--- src/rtl/c7bbiu_icu_rd.sv ---
// Instruction-side AXI4 read engine: one I-cache line fill or single beat per request.
// Optional watchdog enabled by defining C7B_BIU_IRD_TIMEOUT_EN.
module c7bbiu_icu_rd #(
    parameter int LINE_BEATS     = 4,
    parameter int ARID_W         = 4,
    parameter int ICU_ARID       = 0,
    parameter int TIMEOUT_CYCLES = 1024
) (
    input  logic              clk,
    input  logic              reset,
    input  logic              icu_biu_req,
    input  logic [28:0]       icu_biu_addr,
    input  logic              icu_biu_single,
    output logic              biu_icu_ack,
    output logic              biu_icu_data_valid,
    output logic              biu_icu_data_last,
    output logic [63:0]       biu_icu_data,
    output logic              biu_icu_fault,
    output logic              arvalid,
    input  logic              arready,
    output logic [31:0]       araddr,
    output logic [7:0]        arlen,
    output logic [2:0]        arsize,
    output logic [1:0]        arburst,
    output logic [ARID_W-1:0] arid,
    input  logic              rvalid,
    output logic              rready,
    input  logic [63:0]       rdata,
    input  logic [1:0]        rresp,
    input  logic              rlast,
    input  logic [ARID_W-1:0] rid
);

    localparam int         CNT_W    = (LINE_BEATS > 2) ? $clog2(LINE_BEATS) : 1;
    localparam logic [7:0] FILL_LEN = 8'(LINE_BEATS - 1);

    typedef enum logic [1:0] {IDLE, AR, RD} state_t;

    state_t           state, state_nxt;
    logic [28:0]      addr_q;
    logic [7:0]       len_q;
    logic [CNT_W-1:0] cnt_q;
    logic             err_q;
    logic             r_hs;
    logic             cnt_at_len;
    logic             beat_last;
    logic             beat_fault;
    logic             timeout;

    // rid is unused (sole master on this ID); only rresp[1] signals an error.
    logic unused_inputs;
    assign unused_inputs = ^{rid, rresp[0]};

    assign araddr  = {addr_q, 3'b000};
    assign arlen   = len_q;
    assign arsize  = 3'b011;
    assign arburst = 2'b01;
    assign arid    = ARID_W'(ICU_ARID);

    assign r_hs       = rvalid & rready;
    assign cnt_at_len = (8'(cnt_q) == len_q);
    // A beat ends the burst on rlast or when the count is exhausted; any disagreement is a fault.
    assign beat_last  = rlast | cnt_at_len;
    assign beat_fault = rresp[1] | (beat_last & (err_q | (rlast ^ cnt_at_len)));

`ifdef C7B_BIU_IRD_TIMEOUT_EN
    localparam int TO_W = (TIMEOUT_CYCLES > 2) ? $clog2(TIMEOUT_CYCLES) : 1;

    logic [TO_W-1:0] to_cnt;
    logic            ar_hs;

    assign ar_hs   = arvalid & arready;
    assign timeout = (state != IDLE) && (to_cnt == TO_W'(TIMEOUT_CYCLES - 1)) && !ar_hs && !r_hs;

    always_ff @(posedge clk or posedge reset) begin
        if (reset) begin
            to_cnt <= '0;
        end else if (state == IDLE || ar_hs || r_hs) begin
            to_cnt <= '0;
        end else begin
            to_cnt <= to_cnt + 1'b1;
        end
    end
`else
    assign timeout = 1'b0;
`endif

    always_ff @(posedge clk or posedge reset) begin
        if (reset) begin
            state <= IDLE;
        end else begin
            state <= state_nxt;
        end
    end

    // NOTE: every signal gets a default before the case so no path leaves it unassigned (no latch).
    always_comb begin
        state_nxt   = state;
        biu_icu_ack = 1'b0;
        arvalid     = 1'b0;
        rready      = 1'b0;
        case (state)
            IDLE: begin
                biu_icu_ack = icu_biu_req & ~reset;
                if (icu_biu_req) state_nxt = AR;
            end
            AR: begin
                arvalid = 1'b1;
                if (timeout)      state_nxt = IDLE;
                else if (arready) state_nxt = RD;
            end
            RD: begin
                rready = 1'b1;
                if (timeout)                state_nxt = IDLE;
                else if (rvalid && beat_last) state_nxt = IDLE;
            end
            default: state_nxt = IDLE;
        endcase
    end

    // NOTE: sequential state uses non-blocking assignments so all registers update from pre-edge values.
    // NOTE: every register here is a small control/data flop, so all of them take the async reset.
    always_ff @(posedge clk or posedge reset) begin
        if (reset) begin
            addr_q             <= '0;
            len_q              <= '0;
            cnt_q              <= '0;
            err_q              <= 1'b0;
            biu_icu_data       <= '0;
            biu_icu_data_valid <= 1'b0;
            biu_icu_data_last  <= 1'b0;
            biu_icu_fault      <= 1'b0;
        end else begin
            biu_icu_data_valid <= 1'b0;
            biu_icu_data_last  <= 1'b0;
            biu_icu_fault      <= 1'b0;
            if (biu_icu_ack) begin
                addr_q <= icu_biu_addr;
                len_q  <= icu_biu_single ? 8'd0 : FILL_LEN;
                cnt_q  <= '0;
                err_q  <= 1'b0;
            end
            if (r_hs) begin
                biu_icu_data       <= rdata;
                biu_icu_data_valid <= 1'b1;
                biu_icu_data_last  <= beat_last;
                biu_icu_fault      <= beat_fault;
                cnt_q              <= cnt_q + 1'b1;
                err_q              <= err_q | rresp[1];
            end else if (timeout) begin
                biu_icu_data       <= '0;
                biu_icu_data_valid <= 1'b1;
                biu_icu_data_last  <= 1'b1;
                biu_icu_fault      <= 1'b1;
            end
        end
    end

endmodule
--- config.mk ---
export PLATFORM = ihp-sg13g2
export DESIGN_NAME = c7bbiu_icu_rd
export DESIGN_NICKNAME = d
export VERILOG_FILES = /design/src/rtl/c7bbiu_icu_rd.sv
export SDC_FILE = /design/constraint.sdc
export NUM_CORES = 1
export LEC_CHECK = 0
export BUFFER_PORTS_ARGS = -buffer_cell sg13g2_buf_2
export CORE_MARGIN = 35
export CORE_UTILIZATION = 42
export DETAILED_ROUTE_END_ITERATION = 8
export GPL_TIMING_DRIVEN = 0
export PLACE_DENSITY = 0.83
export SKIP_LAST_GASP = 1
export SLEW_MARGIN = 20
export SYNTH_ARGS = -nofsm -noshare
export SYNTH_HDL_FRONTEND = slang
export SYNTH_SLANG_ARGS = --single-unit
--- constraint.sdc ---
create_clock -name clk -period 2.9 [get_ports clk]
set_clock_uncertainty 0.2 [all_clocks]
set_input_delay 0.29 -clock clk [delete_from_list [all_inputs] [get_ports clk]]
set_output_delay 0.29 -clock clk [all_outputs]
set_load 0.02 [all_outputs]
## Word-level counts from Yosys, hierarchy flattened

Cells that the tools add are included.

| cells by class | value |
|---|---|
| bitwise operators | 9 |
| equality and inequality tests | 6 |
| add/subtract/negate cells | 1 |
| multiplexer cells | 16 |
| reductions and logical operators | 4 |

Operator list:

| kind | number |
|---|---|
| $mux W64 | 1 |
| $mux W2 | 6 |
| $eq A2 B8 Y1 | 1 |
| $mux W1 | 8 |
| $ne A2 B2 Y1 const B | 3 |
| $pmux W2 S3 | 1 |
| $or A1 B1 Y1 | 4 |
| $and A1 B1 Y1 | 3 |
| $reduce_and A3 Y1 | 1 |
| $add A2 B1 Y2 const B | 1 |
| $eq A2 B1 Y1 const B | 1 |
| $eq A2 B2 Y1 const B | 1 |
| $logic_not A2 Y1 | 1 |
| $reduce_bool A2 Y1 | 1 |
| $logic_and A1 B1 Y1 | 1 |
| $not A1 Y1 | 1 |
| $xor A1 B1 Y1 | 1 |

| storage, ports and cells | value |
|---|---|
| word-level logic and storage cells | 45 |
| output and inout port bits | 119 |
| register bits after elaboration | 109 |
| input bits | 106 |

## Depth between registers and ports, before layout

Gate-level depths: netlist of the first run.

| logic depth | value |
|---|---|
| depth after elaboration | 6 |
| depth in mapped cells | 6 |
| mapped depth without buffers | 4 |

## Least setup slack after synthesis of the first run

OpenSTA, ideal clock, no wires.

| timing path | value |
|---|---|
| kind | input to output |
| from | input port reset |
| to | output port biu_icu_ack |
| data arrival time | 2.403 ns |
| stages | 5 |
| required time | 2.410 ns |
| path buffers | 2 |
| slack | 0.007 ns |
| cell sequence | inv_1 nand3_1 buf_4 buf_4 inv_1 |

| between the ends | value |
|---|---|
| word-level cells in the longest chain between the ends | 3 |

Ends and longest elaborated chain:

| element | line | source |
|---|---|---|
| start: declaration | 10 | `input logic reset,` |
| $not A1 Y1 | 104 | `biu_icu_ack = icu_biu_req & ~reset;` |
| $and A1 B1 Y1 | 104 |  |
| $mux W1 | 102 | `case (state)` |
| end: declaration | 14 | `output logic biu_icu_ack,` |

No other way between the ends.

## Worst setup path after layout of the first run

Ends and elaborated chain as after synthesis.

==> results of run 1 <==
-- layout make-up --
cell class | instances | area, sq um
Buffer | 31 | 330
Clock buffer | 17 | 392
Clock inverter | 10 | 54.4
Fill cell | 678 | 5450
Inverter | 6 | 32.7
Multi-Input combinational cell | 122 | 1950
Sequential cell | 102 | 5000
Tie cell | 18 | 131
Timing Repair Buffer | 327 | 3630
-- metrics by stage --
stage | TNS (ns) | worst slack [ns] | utilization [%] | hold WS, ns
after floorplan | 0 | 0.00677 | - | 0.0594
after global placement | -31.64 | -0.715 | 54.6 | 0.0783
after detailed placement | 0 | 0.404 | 55.8 | 0.0772
after CTS | 0 | 0.392 | 67.9 | 0.0114
after global routing | 0 | 0.234 | 67.9 | 0.0216
final | 0 | 0.428 | 67.9 | 0.0306
-- synth_stat cells --
cell | count | area [sq um]
sg13g2_nor2_1 | 6 | 43.5
sg13g2_tielo | 1 | 7.26
sg13g2_a21o_1 | 2 | 25.4
sg13g2_nand3_1 | 2 | 18.1
sg13g2_tiehi | 1 | 7.26
sg13g2_buf_1 | 19 | 138
sg13g2_nand3b_1 | 2 | 25.4
sg13g2_dfrbpq_1 | 102 | 5000
sg13g2_buf_4 | 10 | 145
sg13g2_nor2b_1 | 2 | 18.1
sg13g2_nand2_1 | 4 | 29.0
sg13g2_mux2_1 | 93 | 1690
sg13g2_inv_1 | 6 | 32.7
sg13g2_nand2b_1 | 1 | 9.07
sg13g2_buf_8 | 2 | 47.2
sg13g2_a21oi_1 | 2 | 18.1
sg13g2_nor3_1 | 3 | 27.2
sg13g2_and3_1 | 1 | 12.7
sg13g2_o21ai_1 | 4 | 36.3
-- final timing paths --
path / from / to / slack, ns / depth (start not counted)
max: reset / biu_icu_ack / 0.43 / 12
max in group asynchronous: reset / biu_icu_data[37] / 1.60 / 6
max reg2reg: state[0] / biu_icu_data[3] / 1.25 / 7
min: rlast / biu_icu_data_last / 0.03 / 3
min in group asynchronous: reset / addr_q[4] / 0.24 / 4
min reg2reg: err_q / err_q / 0.09 / 2
-- metal layers --
layer   vias up  GRT usage [%]  routed length, um
Metal4        0         0.0944                347
Metal2     1587           20.0              13700
Metal1     1696              -                  -
Metal3       66           11.3               9750
Metal5        -              0                  0
-- flip-flops by register name, indices dropped and copies added, names as in the netlist --
register,flops
biu_icu_data,64
arlen,1
biu_icu_data_valid,1
state,2
biu_icu_data_last,1
err_q,1
cnt_q,2
biu_icu_fault,1
addr_q,29
-- power groups by stage --
stage               registers [mW]  clock network [mW]  logic (mW)
detailed placement            3.09                   0        1.73
global placement              3.08                   0        1.67
global route                  3.14               0.827        1.93
floorplan                     3.42                   0       0.566
CTS                           3.08               0.786        1.81
finish                        3.08               0.762        1.80
-- critical path: stages --
cell	delay (ns)
sg13g2_buf_2	0.06
sg13g2_inv_1	0.03
sg13g2_buf_1	0.13
sg13g2_buf_1	0.21
sg13g2_buf_1	0.26
sg13g2_buf_1	0.27
sg13g2_nand3_1	0.13
sg13g2_buf_4	0.12
sg13g2_buf_4	0.08
sg13g2_buf_1	0.18
sg13g2_inv_1	0.09
sg13g2_buf_2	0.13
-- cells by family (layout without fill, tap and decap cells) --
family / count (synthesis) / after routing / share of synthesized area [%]
AOI/OAI and AO/OA: 8 / 8 / 1.09
muxes: 93 / 93 / 23.0
and+or+nand+nor: 21 / 21 / 2.50
buffers and inverters: 37 / 391 / 4.95
other: 2 / 18 / 0.198
DFF: 102 / 102 / 68.2
==> impl_metrics.toml, run 1 <==
[synth]
post_synthesis_cell_count = 263
synth_area_sq_mm = 0.00732
yosys.cell_types.count = 19
yosysSeqAreaShare_pct = 68.2
synthesis.yosys.warnings = 1
syn_avg_cell_area_sq_um = 27.9
synth-seq-cells = 102

[timing]
slew_limit_fails = 0
grt_setup_unrepaired = "no"
max-slew-margin-rel_pct = 90.0
achievable_frequency_mhz = 405
finalSetupViolCount = 0
finalHoldViolCount = 0
timing_worst_slew_pin_value_ns = 0.251
layout_worst_path_cycle_share_pct = 85.2
final_period_minus_worst_setup_slack_ns = 2.47
pins_over_their_fanout_limit = 1

[power_and_ir_drop]
ir_worst_vdd_mv = 5.45
p_per_area_mw_per_mm2 = 490
netSwitchingPower_mw = 1.49
pwr-share-seq_pct = 54.6
p_comb_share_pct = 31.9
pwr-share-clk_pct = 13.5
finalPower_mw = 5.64
internal_power_mw = 4.15
power.share.switching_pct = 26.5
power.static_leakage_nw = 467

[status]
status = "complete, but fails checks"
violations = "fanout limit"

[placement]
port_buffers = 201
detailedPlacementHpwl_mm = 17.6
placedCellCount = 508
finalWeightedCongestion = 0.612
placedInstanceArea_sq_mm = 0.00947

[detailed_routing]
via_per_inst = 5.29
detail_route.first_pass.iterations = 4
post-route-drc-count = 0
route.vias.total = 3349
detail_route.iter0.violations = 120
routed_wire_length_per_instance_um = 37.6
route.antenna.remaining_nets = 0
postRouteWirelength_mm = 23.8

[finish]
insertedDiodeCount = 0
leading_cell_type_in_the_layout_fill_and_taps_excluded = "sg13g2_buf_2"
layout_common_cells = "201 x sg13g2_buf_2, 102 x sg13g2_dfrbpq_1, 98 x sg13g2_dlygate4sd3_1"
final_net_count = 731
layout-drive-gt1-share_pct = 36.3
instances_no_fill = 633
final_area_sq_mm = 0.0115
synthToLayoutAreaGrowth_pct = 57.2

[setup_path]
crit_arrival_ns = 1.98
cp-start-kind = "input port"
worst-endpoint-required_ns = 2.41
path_max_fanout = 8
end_kind = "output port"
worstSetupPathType = "in -> out"

[min_path]
hp-class = "in -> reg"

[cts]
cts.sink_count = 102
cts_tree = "done"
cts-buffers-inserted = 17
cts.repair.resized = 0
cts-root-to-sink-buffers = 2
clock-root-buffer = "sg13g2_buf_4"
post_cts.repair.setup_buffers = 0
clock_latency_ns = 0.33
clkTransAtPathRegs_ns = 0.03
ctsHtreeMaxLevel = 4
cts.hold.buffers_added = 98

[die]
boundaryPins = 225
floorplan.die_area_sq_mm = 0.0408
initial_core_util_pct = 43.2
tapCellCount = 0
placeableCoreArea_sq_mm = 0.0170
core.rowCount = 34
die-height_um = 202
chipWidth_um = 202

[run]
cap_viol_max_count = 0

[global_route]
grt_first_pass_wirelength_mm = 33.6
antenna_violations_before_repair = 0
grtUsageTotal_pct = 7.61
grt_start_max_net_pins = 17
first_global_vias = 3699
total_congestion_overflow = 0
Note: power is estimated with default switching activity, not from simulation.
==> run 2: changes to the inputs <==
--- a/config.mk
+++ b/config.mk
@@ -7,8 +7,9 @@
 export LEC_CHECK = 0
+export ABC_AREA = 1
 export BUFFER_PORTS_ARGS = -buffer_cell sg13g2_buf_2
 export CORE_MARGIN = 35
-export CORE_UTILIZATION = 42
+export CORE_UTILIZATION = 43
 export DETAILED_ROUTE_END_ITERATION = 8
 export GPL_TIMING_DRIVEN = 0
-export PLACE_DENSITY = 0.83
+export PLACE_DENSITY = 0.84
 export SKIP_LAST_GASP = 1
==> constraint.sdc (replaced) <==
create_clock -name clk -period 2.9 [get_ports clk]
set_clock_uncertainty 0.2 [all_clocks]
set_input_delay 0.58 -clock clk [delete_from_list [all_inputs] [get_ports clk]]
set_output_delay 0.58 -clock clk [all_outputs]
set_load 0.02 [all_outputs]
==> run 2 against run 1 <==
Effect of this change:
- the run still ends with fanout limit unresolved
- combinational power about the same
- flip-flop and latch count unchanged
- non-clock buffer count decreased by 100
- register-to-register slack improved by 0.32 ns
- critical endpoint unchanged
- highest routed layer unchanged
==> impl_metrics.toml, run 2 <==
[setup_path]
worstSetupPathType = "in -> out"
cpMaxStageDelayCell = "sg13g2_nand2_2"
worstPathCellList = "buf_2, nor2b_2, nand2_2, inv_1, buf_2"
cp-start-kind = "input port"
worst_r2r_endpoint = "biu_icu_fault"
worst-endpoint-required_ns = 2.12
startpoint = "icu_biu_req"
regToRegStartpoint = "state[1]"
critical_path.max_stage_delay_ns = 0.17
crit_arrival_ns = 1.12
rrSetupSlack_ns = 1.57
reg2reg_depth = 9
cpMostUsedCell = "sg13g2_buf_2"
path_max_fanout = 7
worst_setup_path_endpoint = "biu_icu_ack"
end_kind = "output port"

[timing]
timing_worst_slew_pin_value_ns = 0.285
layout_worst_path_cycle_share_pct = 65.5
achievable_frequency_mhz = 527
grt_setup_unrepaired = "no"
final_period_minus_worst_setup_slack_ns = 1.90
max-slew-margin-rel_pct = 88.6
finalHoldViolCount = 0
pins_over_their_fanout_limit = 1
finalSetupViolCount = 0
slew_limit_fails = 0

[die]
die-height_um = 203
tapCellCount = 0
core.rowCount = 34
placeableCoreArea_sq_mm = 0.0170
floorplan.die_area_sq_mm = 0.0412
initial_core_util_pct = 44.6
boundaryPins = 225
chipWidth_um = 203

[detailed_routing]
detail_route.first_pass.iterations = 4
route.vias.total = 2827
via_per_inst = 5.24
routed_wire_length_per_instance_um = 38.1
postRouteWirelength_mm = 20.5
route.antenna.remaining_nets = 0
detail_route.iter0.violations = 124
post-route-drc-count = 0

[synth]
synth_area_sq_mm = 0.00760
syn_avg_cell_area_sq_um = 28.3
yosys.cell_types.count = 20
synth_comb_area_leader = "multiplexers"
synth_area_leader_cell = "sg13g2_dfrbpq_1"
synthXorXnorAreaFrac_pct = 0
yosys.area_share.simple_pct = 2.87
synthesis.yosys.warnings = 1
post_synthesis_cell_count = 268
synth_commonest_cells = "102 x sg13g2_dfrbpq_1, 93 x sg13g2_mux2_1, 19 x sg13g2_buf_1, 10 x sg13g2_nand2_1"
synthMuxAreaShare_pct = 22.2
yosysMostFrequentCell = "sg13g2_dfrbpq_1"
ys.flop_type = "sg13g2_dfrbpq_1"
synth_largest_type_area_fraction_pct = 65.8
synth.area.top_cells = "sg13g2_dfrbpq_1 66%, sg13g2_mux2_1 22%, sg13g2_buf_16 4.2%"
synth_compound_area_share_pct = 0.836
synth-seq-cells = 102
yosysSeqAreaShare_pct = 65.8

[min_path]
hp-class = "reg -> reg"
timing.hold.worst.start = "biu_icu_data[31]"
hold-path-cell-count = 1

[cts]
cts.sink_count = 102
ctsHtreeMaxLevel = 4
cts-buffers-inserted = 17
cts.hold.buffers_added = 0
cts_tree = "done"
cts.repair.resized = 0
post_cts.repair.setup_buffers = 0
clock-root-buffer = "sg13g2_buf_4"
cts-root-to-sink-buffers = 2
clock_latency_ns = 0.33
clkTransAtPathRegs_ns = 0.04

[power_and_ir_drop]
ir_worst_vdd_mv = 5.78
p_per_area_mw_per_mm2 = 554
power.static_leakage_nw = 518

[global_route]
grt_first_pass_wirelength_mm = 28.8
antenna_violations_before_repair = 0
total_congestion_overflow = 0
first_global_vias = 3300
grtUsageTotal_pct = 6.59
grt_start_max_net_pins = 17

[placement]
detailedPlacementHpwl_mm = 17.8
finalWeightedCongestion = 0.587
placedInstanceArea_sq_mm = 0.00973
placedCellCount = 512
port_buffers = 201

[finish]
layout-drive-gt1-share_pct = 44.0
final_net_count = 637
fin_util_pct = 59.8
leading_cell_type_in_the_layout_fill_and_taps_excluded = "sg13g2_buf_2"
layout_common_cells = "201 x sg13g2_buf_2, 102 x sg13g2_dfrbpq_1, 93 x sg13g2_mux2_1"
insertedDiodeCount = 0
final_area_sq_mm = 0.0102
synthToLayoutAreaGrowth_pct = 34.0
largest_reg_flops = 64
registers_with_the_highest_flip_flop_counts = "biu_icu_data: 64 flops, addr_q: 29 flops"
registers.top_by_ff_count = "biu_icu_data"
instances_no_fill = 539

[run]
cap_viol_max_count = 0

[status]
violations = "fanout limit"
status = "complete, but fails checks"
-- run 2: area by class of cell --
| class | instances | area [sq um] |
|---|---|---|
| Fill cell | 821 | 6850 |
| Tie cell | 18 | 131 |
| Timing Repair Buffer | 228 | 2020 |
| Sequential cell | 102 | 5000 |
| Inverter | 9 | 67.1 |
| Multi-Input combinational cell | 125 | 1970 |
| Buffer | 30 | 550 |
| Clock inverter | 10 | 54.4 |
| Clock buffer | 17 | 392 |
-- run 2: worst min-delay path by stage --
| stage | end | slack, ns |
|---|---|---|
| 6_report | biu_icu_data[31] | 0.12 |
| 5_1_grt | biu_icu_data[60] | 0.13 |
| 4_1_cts | biu_icu_data[33] | 0.12 |
| 3_5_place_dp | addr_q[11] | 0.11 |
| 3_3_place_gp | err_q | 0.11 |
| 2_1_floorplan | err_q | 0.09 |
-- run 2: layer usage --
| metal | vias up | track usage, % | part of all wire, % | wire length [um] |
|---|---|---|---|---|
| Metal1 | 1496 | - | - | - |
| Metal2 | 1296 | 16.1 | 54 | 11200 |
| Metal3 | 35 | 10.8 | 44 | 9070 |
| Metal4 | 0 | 0 | 1.4 | 280 |
| Metal5 | - | 0 | 0 | 0 |
-- run 2: metrics by stage --
step           hold WS, ns  setup slack, ns  power [mW]  TNS, ns
6_report             0.117             1.00        5.64        0
3_3_place_gp         0.106           -0.449        4.88   -43.75
5_1_grt              0.128            0.929        5.90        0
2_1_floorplan       0.0882            0.157        4.11        0
3_5_place_dp         0.109            0.989        4.93        0
4_1_cts              0.120            0.989        5.71        0
-- run 2: cell families after synthesis --
family | Yosys count
other cells | 2
mux | 93
buf+inv | 39
simple gates | 25
compound gates | 7
flops | 102
-- run 2: critical path, delay by kind of cell --
family	cells	cell delay [ns]
buf+inv	3	0.27
simple gates	2	0.27
-- run 2: where the power goes --
group          switching [mW]  internal [mW]  total, mW
Sequential              0.230           2.84       3.07
Combinational           0.909          0.891       1.80
Clock                   0.338          0.426      0.765
==> run 3: changes to the inputs <==
clock period = 1.55 ns   (was 2.9 ns; I/O delays follow)
==> run 3 against run 2 <==
Effect of this change:
- global-route usage grew 1.2 points
- largest cell class unchanged
- the run still ends with fanout limit unresolved
- largest power group unchanged
- via count grew 21%
- critical path depth grew 2
- power grew 92%
==> impl_metrics.toml, run 3 (same netlist as run 2, synthesis figures left out) <==
[setup_path]
worstPathCellList = "dlygate4sd3_1, buf_2, nand2_2, buf_8, buf_16, buf_1, mux2_1"
cpMaxStageDelayCell = "sg13g2_dlygate4sd3_1"
path_max_fanout = 8
reg2reg_depth = 6
end_kind = "flip-flop"
critical_path.max_stage_delay_ns = 0.36
cp-start-kind = "input port"
rrSetupSlack_ns = 0.11
worstSetupPathType = "in -> reg"
regToRegStartpoint = "state[0]"
worst-endpoint-required_ns = 1.56
crit_arrival_ns = 1.48
worst_r2r_endpoint = "addr_q[22]"

[die]
core.rowCount = 34
floorplan.die_area_sq_mm = 0.0412
boundaryPins = 225
die-height_um = 203
placeableCoreArea_sq_mm = 0.0170
initial_core_util_pct = 44.6
chipWidth_um = 203
tapCellCount = 0

[detailed_routing]
wl_metal4_um = 291
post-route-drc-count = 0
detail_route.iter0.violations = 160
via_per_inst = 5.38
detailroute.wirelength.metal3_mm = 9.80
route.vias.total = 3432
detail_route.first_pass.iterations = 4
route.antenna.remaining_nets = 0
postRouteWirelength_mm = 24.5
routed_wire_length_per_instance_um = 38.5
routedLengthmetal2_mm = 14.4

[placement]
placedInstanceArea_sq_mm = 0.00974
placedCellCount = 512
finalWeightedCongestion = 0.611
port_buffers = 201
detailedPlacementHpwl_mm = 17.9

[finish]
insertedDiodeCount = 0
instances_no_fill = 638
layout-drive-gt1-share_pct = 37.3
leading_cell_type_in_the_layout_fill_and_taps_excluded = "sg13g2_buf_2"
layout_common_cells = "201 x sg13g2_buf_2, 102 x sg13g2_dfrbpq_1, 98 x sg13g2_dlygate4sd3_1"
final_net_count = 736
registers.top_by_ff_count = "biu_icu_data"
fin_util_pct = 69.3
largest_reg_flops = 64
synthToLayoutAreaGrowth_pct = 55.2
final_area_sq_mm = 0.0118
registers_with_the_highest_flip_flop_counts = "biu_icu_data: 64 flops, addr_q: 29 flops"

[cts]
clock_latency_ns = 0.33
cts-root-to-sink-buffers = 2
cts-buffers-inserted = 17
cts.repair.resized = 0
cts_tree = "done"
cts.sink_count = 102
clkTransAtPathRegs_ns = 0.04
ctsHtreeMaxLevel = 4
clock-root-buffer = "sg13g2_buf_4"

[global_route]
total_congestion_overflow = 0
antenna_violations_before_repair = 0
grt_first_pass_wirelength_mm = 34.1
grtUsageTotal_pct = 7.77
grt_start_max_net_pins = 17
first_global_vias = 3769

[timing]
grt_setup_unrepaired = "no"
finalSetupViolCount = 0
pins_over_their_fanout_limit = 1
max-slew-margin-rel_pct = 88.4
layout_worst_path_cycle_share_pct = 94.7
achievable_frequency_mhz = 681
finalHoldViolCount = 0
timing_worst_slew_pin_value_ns = 0.291
final_period_minus_worst_setup_slack_ns = 1.47
slew_limit_fails = 0

[run]
cap_viol_max_count = 0

[power_and_ir_drop]
power.static_leakage_nw = 456
p_per_area_mw_per_mm2 = 920
finalPower_mw = 10.8
ir_worst_vdd_mv = 7.34

[status]
status = "complete, but fails checks"
violations = "fanout limit"

[min_path]
hp-class = "in -> reg"
holdPathEnd = "biu_icu_fault"
timing.hold.worst.start = "rlast"
hold-path-cell-count = 6
-- run 3: changes by cell type in the layout (fill, tap and decap cells not counted), sizes merged --
| cell | previous run | this run |
|---|---|---|
| buf | 275 | 276 |
| dlygate4sd3 | 0 | 98 |
-- run 3: worst max-delay path by stage --
stage	slack (ns)	start	end	cells after the start
after floorplan	0.37	icu_biu_req	biu_icu_ack	3
after global placement	0.14	reset	biu_icu_data[58]	2
after detailed placement	-0.19	reset	addr_q[8]	6
after CTS	0.07	rvalid	biu_icu_data[54]	7
after global routing	0.05	state[0]	addr_q[25]	6
final	0.08	rvalid	biu_icu_data[21]	7
-- run 3: power by group --
group	switching [mW]	total, mW	internal, mW
registers	0.475	5.79	5.32
clock network	0.650	1.45	0.798
logic	1.79	3.60	1.81
total	2.91	10.8	7.93
-- run 3: area by class of cell --
class                      count  area, sq um
clock buffer                  17          392
sequential                   102         5000
buffer                        30          550
timing repair buffer         327         3630
fill                         692         5230
inverter                       9         72.6
tie                           18          131
multi-input combinational    125         1970
clock inverter                10         54.4
-- run 3: layer usage --
metal	share of wire, %	global-route usage (%)
Metal4	1.2	0.0313
Metal5	0	0
Metal3	40	11.3
Metal2	59	20.8
-- run 3: timing repair --
action	4_1_cts	5_1_grt
hold buffers	98	0
endpoints found under the hold margin	97	0
setup buffers	1	0
endpoints found under the setup margin	1	0
-- run 3: critical path: cells and delay by family --
kind          cells  cell delay, ns
buf+inv           5            0.87
simple gates      1            0.04
mux               1            0.25
-- run 3: through the flow --
step                      hold WS (ns)  setup WS, ns  setup TNS (ns)
final                           0.0920        0.0815               0
after global routing            0.0950        0.0537               0
after CTS                       0.0792        0.0659               0
after detailed placement         0.109        -0.191           -2.18
after global placement           0.105         0.139               0
after floorplan                 0.0882         0.369               0
